## src/rtl/ut_pkg.sv

```systemverilog
// Shared definitions for the UT processing unit: operation encodings and
// the multiply sequencer state type.
package ut_pkg;

    typedef logic [2:0] op_t;

    localparam op_t OP_LOAD = 3'b000;
    localparam op_t OP_AND  = 3'b001;
    localparam op_t OP_OR   = 3'b010;
    localparam op_t OP_XOR  = 3'b011;
    localparam op_t OP_ADD  = 3'b100;
    localparam op_t OP_SUB  = 3'b101;
    localparam op_t OP_ADC  = 3'b110;
    localparam op_t OP_MUL  = 3'b111;

    typedef enum logic {
        MUL_IDLE = 1'b0,
        MUL_RUN  = 1'b1
    } mul_state_t;

endpackage

```

## src/rtl/ut_mc_if.sv

```systemverilog
// Sequencer-facing strobe/status bundle of the UT processing unit.
interface ut_mc_if #(
    parameter int WIDTH = 8,
    parameter int NREG  = 4
);
    localparam int AW = $clog2(NREG);

    logic             ce;
    logic [2:0]       sel_ual;
    logic             load_reg;
    logic [AW-1:0]    wr_addr;
    logic [AW-1:0]    rd_addr;
    logic             load_accu;
    logic             load_carry;
    logic             init_carry;
    logic [WIDTH-1:0] data_in;
    logic [WIDTH-1:0] data_out;
    logic             carry;
    logic             zero;
    logic             busy;
    logic             done;

    modport master (
        output ce, sel_ual, load_reg, wr_addr, rd_addr,
               load_accu, load_carry, init_carry, data_in,
        input  data_out, carry, zero, busy, done
    );

    modport slave (
        input  ce, sel_ual, load_reg, wr_addr, rd_addr,
               load_accu, load_carry, init_carry, data_in,
        output data_out, carry, zero, busy, done
    );
endinterface

```

## src/rtl/ut_alu.sv

```systemverilog
// Single-cycle combinational ALU of the UT; LOAD and MUL results are
// produced elsewhere, so both return zero here.
module ut_alu
    import ut_pkg::*;
#(
    parameter int WIDTH = 8
) (
    input  logic [WIDTH-1:0] a,
    input  logic [WIDTH-1:0] b,
    input  logic             carry_in,
    input  op_t              op,
    output logic [WIDTH-1:0] result,
    output logic             cout
);
    logic [WIDTH:0] wide;

    // The extra top bit carries out for ADD/ADC and the borrow for SUB.
    always_comb begin
        wide = '0;
        case (op)
            OP_AND:  wide = {1'b0, a & b};
            OP_OR:   wide = {1'b0, a | b};
            OP_XOR:  wide = {1'b0, a ^ b};
            OP_ADD:  wide = {1'b0, a} + {1'b0, b};
            OP_SUB:  wide = {1'b0, a} - {1'b0, b};
            OP_ADC:  wide = {1'b0, a} + {1'b0, b} + {{WIDTH{1'b0}}, carry_in};
            default: wide = '0;
        endcase
        result = wide[WIDTH-1:0];
        cout   = wide[WIDTH];
    end
endmodule

```

## src/rtl/ut_mc.sv

```systemverilog
// UT processing unit: accumulator, operand register file, flags and a
// WIDTH-step shift-add multiplier, all outputs driven straight from flops.
module ut_mc
    import ut_pkg::*;
#(
    parameter int WIDTH = 8,
    parameter int NREG  = 4
) (
    input logic clk,
    input logic rst,
    ut_mc_if.slave bus
);
    localparam int AW = $clog2(NREG);
    localparam int CW = $clog2(WIDTH + 1);

    logic [WIDTH-1:0]   accu_q;
    logic [WIDTH-1:0]   regs_q [NREG];
    logic               carry_q, zero_q, busy_q, done_q;
    mul_state_t         state_q;
    logic [CW-1:0]      cnt_q;
    logic [WIDTH-1:0]   mcand_q;
    logic [2*WIDTH-1:0] prod_q;

    logic [WIDTH-1:0]   opb, alu_res, res_d;
    logic               alu_cout, en, mul_start;
    logic [WIDTH:0]     psum;
    logic [2*WIDTH-1:0] prod_d;

    assign en        = bus.ce && !busy_q;
    assign mul_start = bus.load_accu && (op_t'(bus.sel_ual) == OP_MUL);
    assign opb       = regs_q[bus.rd_addr];

    ut_alu #(.WIDTH(WIDTH)) u_alu (
        .a        (accu_q),
        .b        (opb),
        .carry_in (carry_q),
        .op       (op_t'(bus.sel_ual)),
        .result   (alu_res),
        .cout     (alu_cout)
    );

    assign res_d = (op_t'(bus.sel_ual) == OP_LOAD) ? bus.data_in : alu_res;

    // Multiplier lives in the low half; partial sum accumulates in the high half.
    always_comb begin
        psum   = {1'b0, prod_q[2*WIDTH-1:WIDTH]} + (prod_q[0] ? {1'b0, mcand_q} : '0);
        prod_d = {psum, prod_q[WIDTH-1:1]};
    end

    for (genvar gi = 0; gi < NREG; gi++) begin : g_reg
        always_ff @(posedge clk or posedge rst) begin
            if (rst) begin
                regs_q[gi] <= '0;
            end else if (en && bus.load_reg && bus.wr_addr == AW'(gi)) begin
                regs_q[gi] <= bus.data_in;
            end
        end
    end

    always_ff @(posedge clk or posedge rst) begin
        if (rst) begin
            accu_q  <= '0;
            carry_q <= 1'b0;
            zero_q  <= 1'b0;
            busy_q  <= 1'b0;
            done_q  <= 1'b0;
            state_q <= MUL_IDLE;
            cnt_q   <= '0;
            mcand_q <= '0;
            prod_q  <= '0;
        end else if (bus.ce) begin
            done_q <= 1'b0;
            if (state_q == MUL_RUN) begin
                prod_q <= prod_d;
                cnt_q  <= cnt_q + 1'b1;
                if (cnt_q == CW'(WIDTH - 1)) begin
                    accu_q  <= prod_d[WIDTH-1:0];
                    carry_q <= |prod_d[2*WIDTH-1:WIDTH];
                    zero_q  <= (prod_d[WIDTH-1:0] == '0);
                    busy_q  <= 1'b0;
                    done_q  <= 1'b1;
                    state_q <= MUL_IDLE;
                    cnt_q   <= '0;
                end
            end else if (mul_start) begin
                mcand_q <= accu_q;
                prod_q  <= {{WIDTH{1'b0}}, opb};
                cnt_q   <= '0;
                busy_q  <= 1'b1;
                state_q <= MUL_RUN;
            end else begin
                if (bus.load_accu) begin
                    accu_q <= res_d;
                    zero_q <= (res_d == '0);
                end
                if (bus.init_carry) begin
                    carry_q <= 1'b0;
                end else if (bus.load_carry) begin
                    carry_q <= alu_cout;
                end
            end
        end
    end

    assign bus.data_out = accu_q;
    assign bus.carry    = carry_q;
    assign bus.zero     = zero_q;
    assign bus.busy     = busy_q;
    assign bus.done     = done_q;
endmodule

```

## src/flat_wrapper.sv

```systemverilog
// flat-port wrapper written by rule: the top's interface ports become plain ports
module ut_mc_flat import ut_pkg::*;
#(
    parameter int WIDTH = 8,
    parameter int NREG  = 4
)
  (clk, rst, bus_ce, bus_sel_ual, bus_load_reg, bus_wr_addr, bus_rd_addr, bus_load_accu, bus_load_carry, bus_init_carry, bus_data_in, bus_data_out, bus_carry, bus_zero, bus_busy, bus_done);
  ut_mc_if #(.WIDTH(WIDTH), .NREG(NREG)) bus_i ();
  input logic clk;
  input logic rst;
  input wire logic [$bits(bus_i.ce)-1:0] bus_ce;
  input wire logic [$bits(bus_i.sel_ual)-1:0] bus_sel_ual;
  input wire logic [$bits(bus_i.load_reg)-1:0] bus_load_reg;
  input wire logic [$bits(bus_i.wr_addr)-1:0] bus_wr_addr;
  input wire logic [$bits(bus_i.rd_addr)-1:0] bus_rd_addr;
  input wire logic [$bits(bus_i.load_accu)-1:0] bus_load_accu;
  input wire logic [$bits(bus_i.load_carry)-1:0] bus_load_carry;
  input wire logic [$bits(bus_i.init_carry)-1:0] bus_init_carry;
  input wire logic [$bits(bus_i.data_in)-1:0] bus_data_in;
  output wire logic [$bits(bus_i.data_out)-1:0] bus_data_out;
  output wire logic [$bits(bus_i.carry)-1:0] bus_carry;
  output wire logic [$bits(bus_i.zero)-1:0] bus_zero;
  output wire logic [$bits(bus_i.busy)-1:0] bus_busy;
  output wire logic [$bits(bus_i.done)-1:0] bus_done;
  assign bus_i.ce = bus_ce;
  assign bus_i.sel_ual = bus_sel_ual;
  assign bus_i.load_reg = bus_load_reg;
  assign bus_i.wr_addr = bus_wr_addr;
  assign bus_i.rd_addr = bus_rd_addr;
  assign bus_i.load_accu = bus_load_accu;
  assign bus_i.load_carry = bus_load_carry;
  assign bus_i.init_carry = bus_init_carry;
  assign bus_i.data_in = bus_data_in;
  assign bus_data_out = bus_i.data_out;
  assign bus_carry = bus_i.carry;
  assign bus_zero = bus_i.zero;
  assign bus_busy = bus_i.busy;
  assign bus_done = bus_i.done;
  ut_mc #(.WIDTH(WIDTH), .NREG(NREG)) u_core (.clk(clk), .rst(rst), .bus(bus_i));
endmodule
```

## config.mk

```make
export PLATFORM = ihp-sg13g2
export DESIGN_NAME = ut_mc_flat
export DESIGN_NICKNAME = d
export VERILOG_FILES = /design/src/rtl/ut_pkg.sv /design/src/rtl/ut_mc_if.sv /design/src/rtl/ut_alu.sv /design/src/rtl/ut_mc.sv /design/src/flat_wrapper.sv
export SDC_FILE = /design/constraint.sdc
export NUM_CORES = 1
export LEC_CHECK = 0
export ABC_AREA = 0
export BUFFER_PORTS_ARGS = -buffer_cell sg13g2_buf_2
export CORE_MARGIN = 20
export CORE_UTILIZATION = 62
export CTS_CLUSTER_DIAMETER = 30
export DETAILED_ROUTE_END_ITERATION = 6
export GPL_TIMING_DRIVEN = 0
export PLACE_DENSITY = 0.9
export SLEW_MARGIN = 25
export SYNTH_ARGS = -nofsm -noshare
export SYNTH_HDL_FRONTEND = slang
export SYNTH_HIERARCHICAL = 1
export SYNTH_SLANG_ARGS = --single-unit
```

## constraint.sdc

```tcl
create_clock -name clk -period 6.1 [get_ports clk]
set_input_delay 0.61 -clock clk [delete_from_list [all_inputs] [get_ports clk]]
set_output_delay 0.61 -clock clk [all_outputs]
set_load 0.05 [all_outputs]
```

==> run_results.csv, run 1 <==
group,metric,value,unit
status,outcome,"finished with violations",
status,violations,"fanout limit",
layout,nets,718,
sta,finalSetupTns,0,ns
cts,cts-resized-gates,0,
layout,fillers,611,
synth,netlist_area,9440,um2
power_and_ir_drop,p_per_area,226,nW/um2
synth,synthCells,603,
power_and_ir_drop,peakVddDrop,0.00307,V
sta,grt_setup_unrepaired,"no",
synth,syn_nets,625,
synth,synth_top_area_share,0.379,
layout,drive_above_1_share,0.108,
route,drt_iter0_drc,424,
synth,synth-seq-cells,73,
route,first_pass_iters,4,
sta,drv_slew,0,
cts,clkSinkCount,73,
global_route,track_usage,0.108,
synth,yosysSeqAreaShare,0.379,
route,viasPerCell,7.34,
setup_path,critPathKind,"primary input to flip-flop",
global_route,antenna_found_initial,0,
placed_design,hpwlAfterDp,15600,um
route,vias,5143,
sta,max_freq,301,MHz
setup_path,crit_fanout,8,
route,wl,20500,um
floorplan,start_util,0.655,
power_and_ir_drop,power.total,2.36,mW
sta,finalCriticalPeriod,3.32,ns
global_route,grt_first_pass_wirelength,33100,um
cts,cts-root-buf,"buf_4",
floorplan,placementRows,31,
hold_path,min_path_type,"flip-flop to flip-flop",
sta,timing.final.crit_share,0.544,
layout,antenna-diode-count,0,
power_and_ir_drop,p_leak,323,nW
synth,synth_warnings,5,
cts,cts_hold_buf,0,
setup_path,critPathLaunchType,"primary input",
cts,cts.clk_slew.worst_paths,0.03,ns
floorplan,io_pins,34,
route,wl_metal2,10100,um
global_route,grt-ovfl-total,0,
layout,area_delta_synth_final,10.8,%
floorplan,core_area,14400,um2
layout,final_core_util,0.726,
sta,max-slew-margin-rel,0.847,
synth,yosysMostFrequentCell,"dfrbpq_1",
synth,synth_common_cells,"dfrbpq_1, mux2_1, nand2_1",
setup_path,crit_path_end_kind,"flip-flop",
route,route.metal4.wl,2020,um
cts,cts_setup_buffers,0,
synth,synth-main-ff-cell,"dfrbpq_1",
sta,drv_fanout,1,
sta,hold_viol_final,0,
placed_design,io_buffers,31,
route,drc,0,
sta,tightest_slew,0.384,ns
cts,clock_latency,0.33,ns
placed_design,gp_congestion,0.496,
cts,cts_buffer_depth,2,
route,ant_nets,0,
cts,cts_tree,"built",
setup_path,cp_data_arrival_time,3.53,ns
synth,yosysTopAreaCell,"dfrbpq_1",
floorplan,taps,0,
route,wl_metal3,8300,um
sta,finalSetupViolCount,0,
cts,cts_buffers,17,
synth,synthDistinctLibCells,36,
job,drv_cap,0,
floorplan,die-area,26700,um2
floorplan,die_width,163,um
setup_path,required,6.31,ns
global_route,grt_pass1_vias,4940,
synth,synth.area.top_cells,"dfrbpq_1, mux2_1, o21ai_1, nand2_1, a21oi_1",
route,wire_per_inst,29.2,um
sta,skew,0.00768,ns
floorplan,fp.dieH,163,um
synth,avgSynthCellArea,15.6,um2
cts,htree_levels,4,
global_route,grt_max_degree,17,
-- report_power, final --
part / switching [mW] / internal, mW
Sequential: 0.0953 / 0.904
Clock: 0.137 / 0.201
Combinational: 0.580 / 0.446
-- cells by family (layout without fill, tap and decap cells) --
logic type | after synthesis | after routing | synth area share
AO/OA/AOI/OAI | 140 | 140 | 0.150
multiplexers | 71 | 71 | 0.153
AND/OR/NAND/NOR | 231 | 231 | 0.217
XOR/XNOR | 20 | 20 | 0.0308
flip-flops | 73 | 73 | 0.379
buffers and inverters | 68 | 166 | 0.0696
-- critical path, cell delays in order --
cell	delay (ns)
buf_2	0.20
mux4_1	0.35
buf_8	0.11
buf_1	0.16
nand3b_1	0.11
nand2_1	0.14
a221oi_1	0.19
or4_1	0.16
nand3_1	0.13
a221oi_1	0.21
a221oi_1	0.12
or3_1	0.20
nand2b_1	0.12
a21oi_1	0.08
o21ai_1	0.11
nor3_1	0.16
nand4_1	0.18
nor4_2	0.15
nor2_1	0.05
-- sequential cells by signal, indices dropped and copies added (netlist names) --
register,count
u_core/prod_q,16
u_core/bus.done,1
u_core/bus.carry,1
u_core/bus.zero,1
u_core/mcand_q,8
u_core/state_q,1
u_core/regs_q,32
u_core/bus.data_out,8
u_core/cnt_q,4
u_core/bus.busy,1
-- worst paths after layout --
path	cells after the start	slack, ns	start	to
setup reg to reg	18	3.17	u_core/regs_q[1]	u_core/bus.carry
hold / removal	1	0.30	u_core/cnt_q[3]	u_core/cnt_q[3]
setup / recovery	19	2.78	bus_rd_addr[0]	u_core/bus.carry
hold reg to reg	1	0.30	u_core/cnt_q[3]	u_core/cnt_q[3]
max in group asynchronous	6	4.68	rst	u_core/regs_q[30]
min in group asynchronous	3	0.66	rst	u_core/state_q
-- final cells by class --
type,count,area [um2],share of cell area
inverter,25,136,0.0130
multi-input combinational,462,5200,0.497
clock inverter,7,38.1,0.00364
buffer,43,521,0.0498
timing repair buffer,74,593,0.0567
clock buffer,17,392,0.0375
sequential,73,3580,0.342
-- layer usage --
metal	global-route usage	part of all wire
Metal3	0.151	0.41
Metal5	0	0.0036
Metal4	0.0120	0.099
Metal2	0.285	0.49
-- per-stage QoR --
| step | area, um2 | hold WS, ns | worst slack (ns) | std cells |
|---|---|---|---|---|
| floorplan | 9440 | 0.267 | 3.25 | 603 |
| global placement | 9720 | 0.280 | 2.76 | 634 |
| detailed placement | 10000 | 0.292 | 2.50 | 677 |
| CTS | 10500 | 0.302 | 2.83 | 701 |
| global route | 10500 | 0.315 | 2.47 | 701 |
| finish | 10500 | 0.301 | 2.78 | 701 |
-- layout by cell type, fill, tap and decap left out, drive strengths merged, types with 17 or more instances in the layout --
| master | instances |
|---|---|
| buf | 134 |
| dfrbpq | 73 |
| nand2 | 66 |
| mux2 | 63 |
| o21ai | 55 |
| a21oi | 43 |
| nor2 | 36 |
| inv | 32 |
| nor3 | 26 |
| and2 | 21 |
| nand2b | 18 |
| a22oi | 17 |
No activity file was read; power rests on OpenSTA's default activity.
==> run 2: changes to the inputs <==
ABC_AREA = 1   (was 0)
CORE_UTILIZATION = 55   (was 62)
PLACE_DENSITY = 0.85   (was 0.9)
clock period = 2.9 ns   (was 6.1 ns; I/O delays follow)
==> run_results.csv, run 2 <==
group,metric,value,unit
floorplan,core_area,14300,um2
route,wire_per_inst,24.8,um
layout,layout_commonest_cell,"nand2_1",
layout,top_register,"u_core/regs_q",
sta,max-slew-margin-rel,0.802,
global_route,use_metal4,0.000348,
global_route,grt.busiest_layer,"Metal2",
cts,clock_latency,0.34,ns
synth,synthDistinctLibCells,27,
floorplan,placementRows,31,
cts,cts_buffers,17,
cts,clkSinkCount,73,
floorplan,start_util,0.577,
placed_design,dpl_cell_area,8740,um2
sta,drv_fanout,1,
status,violations,"fanout limit",
floorplan,die_width,162,um
power_and_ir_drop,power.total,4.56,mW
power_and_ir_drop,peakVddDrop,0.0106,V
synth,avgSynthCellArea,13.4,um2
hold_path,min_path_cells,3,
layout,largest_reg_flops,32,
layout,stdcell_area,9240,um2
floorplan,taps,0,
cts,cts_tree,"built",
synth,synthCells,615,
synth,yosysMostFrequentCell,"nand2_1",
setup_path,crit_path_end_kind,"flip-flop",
power_and_ir_drop,swShare,0.337,
synth,yosysSeqAreaShare,0.434,
route,drt_iter0_drc,380,
route,vias,4646,
hold_path,min_path_type,"primary input to flip-flop",
route,viasPerCell,6.56,
sta,finalSetupViolCount,0,
synth,netlist_area,8250,um2
layout,stdcell_count,708,
power_and_ir_drop,clkPwrFrac,0.153,
synth,synth_common_cells,"nand2_1, o21ai_1, dfrbpq_1",
setup_path,r2r_end,"u_core/bus.zero",
global_route,grt-ovfl-total,0,
setup_path,required,3.11,ns
sta,drv_slew,0,
placed_design,hpwlAfterDp,13700,um
setup_path,crit_fanout,8,
global_route,metal3_usage,0.136,
floorplan,fp.dieH,162,um
sta,hold_viol_final,0,
setup_path,critPathKind,"primary input to flip-flop",
cts,cts-root-buf,"buf_4",
layout,antenna-diode-count,0,
synth,synth-seq-cells,73,
floorplan,die-area,26400,um2
setup_path,reg2reg_slack,0.52,ns
status,outcome,"finished with violations",
cts,cts.clk_slew.worst_paths,0.03,ns
job,drv_cap,0,
layout,nets,725,
synth,syn_nets,637,
power_and_ir_drop,p_per_area,493,nW/um2
power_and_ir_drop,p_leak,365,nW
cts,cts_buffer_depth,2,
global_route,grt_pass1_vias,4462,
hold_path,hp-start,"bus_ce",
placed_design,gp_congestion,0.486,
floorplan,io_pins,34,
sta,skew,0.00705,ns
setup_path,reg2reg_from,"u_core/regs_q[16]",
layout,area_delta_synth_final,12.1,%
sta,max_freq,379,MHz
power_and_ir_drop,p_int,3.02,mW
global_route,use_metal2,0.247,
placed_design,dp_cells,675,
global_route,antenna_found_initial,0,
route,ant_nets,0,
route,drc,0,
placed_design,io_buffers,31,
sta,timing.final.crit_share,0.909,
sta,tightest_slew,0.497,ns
route,wl,17600,um
layout,top_regs,"u_core/regs_q: 32 flops, u_core/prod_q: 16 flops",
layout,final_cell_mix,"nand2_1, o21ai_1, dfrbpq_1",
synth,yosysTopAreaCell,"dfrbpq_1",
setup_path,cp_data_arrival_time,2.85,ns
global_route,track_usage,0.0925,
power_and_ir_drop,p_switching,1.54,mW
sta,grt_setup_unrepaired,"no",
setup_path,critPathLaunchType,"primary input",
cts,htree_levels,4,
synth,synth.area.top_cells,"dfrbpq_1, nand2_1, o21ai_1, nand2_2, a21oi_1",
power_and_ir_drop,comb_power_share,0.365,
layout,final_core_util,0.647,
power_and_ir_drop,seq_power_share,0.482,
hold_path,min_to,"u_core/state_q",
synth,synth-main-ff-cell,"dfrbpq_1",
synth,synth_top_area_share,0.434,
setup_path,ff2ff_path_depth,19,
synth,synth_warnings,5,
layout,drive_above_1_share,0.147,
global_route,grt_first_pass_wirelength,28100,um
sta,finalCriticalPeriod,2.64,ns
global_route,grt_max_degree,17,
route,first_pass_iters,4,
layout,fillers,755,
[run 2: cell families (layout without fill, tap and decap cells)]
group / after synthesis / after routing / share of synthesized area
buffers and inverters: 87 / 180 / 0.0644
AND/OR/NAND/NOR: 285 / 285 / 0.293
flip-flops: 73 / 73 / 0.434
XOR/XNOR: 20 / 20 / 0.0352
multiplexers: 1 / 1 / 0.00220
AO/OA/AOI/OAI: 149 / 149 / 0.171
[run 2: metal layers]
metal	vias up	routed length, um
Metal4	6	1060
Metal5	-	44
Metal2	2155	9200
Metal1	2267	-
Metal3	218	7280
[run 2: worst max-delay path by stage]
stage	cells past startpoint	start	to	slack, ns
finish	24	bus_rd_addr[0]	u_core/bus.zero	0.26
global route	27	bus_rd_addr[0]	u_core/bus.zero	0.003
CTS	29	bus_rd_addr[0]	u_core/bus.zero	0.09
detailed placement	29	bus_rd_addr[0]	u_core/bus.zero	-0.24
global placement	28	bus_rd_addr[0]	u_core/bus.zero	-0.08
floorplan	28	bus_rd_addr[0]	u_core/bus.zero	0.41
[run 2: repair_timing]
action | 4_1_cts | 5_1_grt
endpoints found under the setup margin | 0 | 3
resized for setup | 0 | 1
setup buffers | 0 | 9
hold buffers | 0 | 0
[run 2: layout make-up]
class / instances / area [um2] / share of cell area
multi-input cells: 455 / 4140 / 0.448
flip-flops and latches: 73 / 3580 / 0.387
repair buffers: 69 / 562 / 0.0608
clock buffers: 17 / 392 / 0.0424
inverters: 68 / 377 / 0.0408
plain buffers: 19 / 156 / 0.0169
clock inverters: 7 / 38.1 / 0.00412
[run 2: power groups by stage]
stage	clock [mW]	sequential (mW)	combinational [mW]
6_report	0.699	2.20	1.66
5_1_grt	0.743	2.23	1.84
4_1_cts	0.700	2.20	1.62
3_5_place_dp	0	2.21	1.60
3_3_place_gp	0	2.20	1.51
2_1_floorplan	0	2.25	1.13
[run 2: worst max-delay path, stage by stage]
cell and delay [ns]:
buf_1 0.16, inv_2 0.11, buf_1 0.12, buf_1 0.18, nand2_1 0.08, a22oi_1 0.09
buf_2 0.13, xnor2_1 0.13, buf_2 0.12, xnor2_1 0.13, nand2_2 0.08, nor2_2 0.09
nand2_2 0.08, nor2_2 0.09, nand2_2 0.07, nor2_2 0.10, a21oi_2 0.09, a21oi_2 0.08
nand2_2 0.05, o21ai_1 0.15, nand4_1 0.13, nor2_1 0.09, nand4_1 0.11, a22oi_1 0.09
[run 2: through the flow]
step / hold slack [ns] / TNS (ns) / worst slack [ns]
finish: 0.181 / 0 / 0.264
global route: 0.177 / 0 / 0.00298
CTS: 0.177 / 0 / 0.0935
floorplan: 0.246 / 0 / 0.411
global placement: 0.256 / -0.0785 / -0.0785
detailed placement: 0.264 / -0.519 / -0.238
==> run 3: changes to the inputs <==
ABC_AREA = unset   (was 1)
CORE_UTILIZATION = 56   (was 55)
PLACE_DENSITY = 0.86   (was 0.85)
==> run_results.csv, run 3 (synthesized netlist as in run 1, its figures left out) <==
group,metric,value,unit
cts,cts.clk_slew.worst_paths,0.03,ns
global_route,grt_first_pass_wirelength,32200,um
floorplan,taps,0,
hold_path,hp-start,"bus_data_in[0]",
setup_path,r2r_end,"u_core/bus.carry",
cts,cts_buffers,17,
route,vias,5144,
global_route,track_usage,0.0970,
floorplan,io_pins,34,
sta,drv_fanout,1,
setup_path,reg2reg_slack,0.18,ns
power_and_ir_drop,swShare,0.341,
placed_design,hpwlAfterDp,15700,um
route,first_pass_iters,4,
placed_design,dp_cells,677,
floorplan,start_util,0.584,
setup_path,critPathKind,"flip-flop to flip-flop",
route,drc,0,
setup_path,critPathLaunchType,"flip-flop",
layout,top_register,"u_core/regs_q",
cts,cts_tree,"built",
setup_path,ff2ff_path_depth,18,
power_and_ir_drop,p_switching,1.70,mW
floorplan,die_width,170,um
floorplan,fp.dieH,170,um
layout,drive_above_1_share,0.120,
sta,drv_slew,0,
power_and_ir_drop,p_int,3.29,mW
status,outcome,"finished with violations",
setup_path,reg2reg_from,"u_core/regs_q[9]",
sta,finalCriticalPeriod,2.72,ns
setup_path,crit_path_end_kind,"flip-flop",
setup_path,slowest_stage,"or3_1",
route,viasPerCell,7.26,
setup_path,cp.buffers_inverters,2,
layout,stdcell_count,709,
setup_path,cp_common_cell,"a221oi_1",
cts,clock_latency,0.33,ns
power_and_ir_drop,comb_power_share,0.440,
layout,nets,726,
hold_path,min_path_type,"primary input to flip-flop",
sta,max-slew-margin-rel,0.855,
sta,hold_viol_final,0,
global_route,grt_max_degree,17,
power_and_ir_drop,seq_power_share,0.420,
layout,largest_reg_flops,32,
placed_design,gp_congestion,0.498,
layout,layout_commonest_cell,"buf_1",
route,drt_iter0_drc,375,
floorplan,placementRows,33,
global_route,grt-ovfl-total,0,
route,ant_nets,0,
layout,area_delta_synth_final,11.9,%
status,violations,"fanout limit",
setup_path,setup.worst_path.end,"u_core/bus.carry",
setup_path,cp_data_arrival_time,2.93,ns
power_and_ir_drop,peakVddDrop,0.00601,V
job,drv_cap,0,
sta,max_freq,368,MHz
setup_path,path_delay_family,"simple AND/OR/NAND/NOR gates",
setup_path,required,3.12,ns
power_and_ir_drop,p_leak,422,nW
setup_path,cp_cell_sequence,"mux4_1, buf_8, buf_2, nand3b_1, nand2_2, a221oi_1, or4_1, nand3_1, a221oi_1, a221oi_1, or3_1, nand2b_1, a21oi_1, o21ai_1, nor3_2, nand4_1, nor4_2, nor2_1",
setup_path,cp-startpoint,"u_core/regs_q[9]",
cts,cts_buffer_depth,2,
layout,top_regs,"u_core/regs_q: 32 flops, u_core/prod_q: 16 flops",
setup_path,crit_fanout,8,
sta,timing.final.crit_share,0.937,
cts,htree_levels,4,
sta,skew,0.00401,ns
route,wl,20200,um
power_and_ir_drop,p_per_area,473,nW/um2
sta,finalSetupTns,0,ns
cts,clkSinkCount,73,
sta,tightest_slew,0.362,ns
sta,finalSetupViolCount,0,
setup_path,worst_path_largest_cell_delay,0.24,ns
layout,antenna-diode-count,0,
route,wire_per_inst,28.5,um
global_route,grt_pass1_vias,4917,
power_and_ir_drop,clkPwrFrac,0.141,
setup_path,crit_cells,18,
placed_design,io_buffers,31,
cts,cts-root-buf,"buf_4",
floorplan,core_area,16200,um2
floorplan,die-area,28800,um2
global_route,antenna_found_initial,0,
layout,final_cell_mix,"buf_1, dfrbpq_1, mux2_1",
run 3: through the flow:
step	utilization	cell area, um2	total power, mW	setup slack, ns	hold WS [ns]
floorplan	-	9440	3.64	0.368	0.267
CTS	0.647	10500	4.91	0.0280	0.175
global placement	0.601	9720	4.03	-0.109	0.280
finish	0.653	10600	4.99	0.182	0.192
detailed placement	0.620	10000	4.20	-0.348	0.280
global route	0.653	10600	5.24	-0.00243	0.166
run 3: worst register-to-register path: cells and delay by family, from the launching register on:
kind | cells | stage delay [ns]
compound gates | 5 | 0.68
buf+inv | 2 | 0.22
flops | 1 | 0.19
mux | 1 | 0.23
simple gates | 10 | 1.29
run 3: worst min-delay path by stage:
stage                        to  slack [ns]  cells past startpoint
2_1_floorplan   u_core/cnt_q[3]        0.27                      1
3_3_place_gp    u_core/cnt_q[3]        0.28                      1
3_5_place_dp    u_core/cnt_q[3]        0.28                      1
4_1_cts        u_core/regs_q[0]        0.18                      2
5_1_grt        u_core/regs_q[0]        0.17                      2
6_report       u_core/regs_q[0]        0.19                      2
run 3: power by group through the flow:
stage               clock (mW)  combinational (mW)  sequential [mW]
CTS                      0.707                2.11             2.09
global route             0.747                2.37             2.12
floorplan                    0                1.48             2.17
detailed placement           0                2.10             2.11
finish                   0.702                2.19             2.10
global placement             0                1.92             2.11
run 3: what timing repair did:
| item | in CTS | in global routing |
|---|---|---|
| setup buffers | 0 | 8 |
| resized for setup | 1 | 10 |
| endpoints found under the hold margin | 0 | 0 |
| setup endpoints to repair | 1 | 1 |
| pin swaps | 0 | 9 |
| hold buffers | 0 | 0 |
run 3: layout make-up:
| type | count | area (um2) |
|---|---|---|
| fillers | 787 | 5610 |
| inverters | 25 | 138 |
| flip-flops and latches | 73 | 3580 |
| repair buffers | 82 | 660 |
| clock buffers | 17 | 392 |
| multi-input cells | 462 | 5230 |
| clock inverters | 7 | 38.1 |
| plain buffers | 43 | 528 |
run 3: per-layer routing:
metal / GRT usage / wire length [um] / vias to the layer above / share of wire
Metal4: 0.00239 / 1700 / 2 / 0.084
Metal2: 0.259 / 10000 / 2425 / 0.50
Metal3: 0.142 / 8470 / 317 / 0.42
Metal5: 0 / 6 / - / 0.00030
Metal1: - / - / 2400 / -
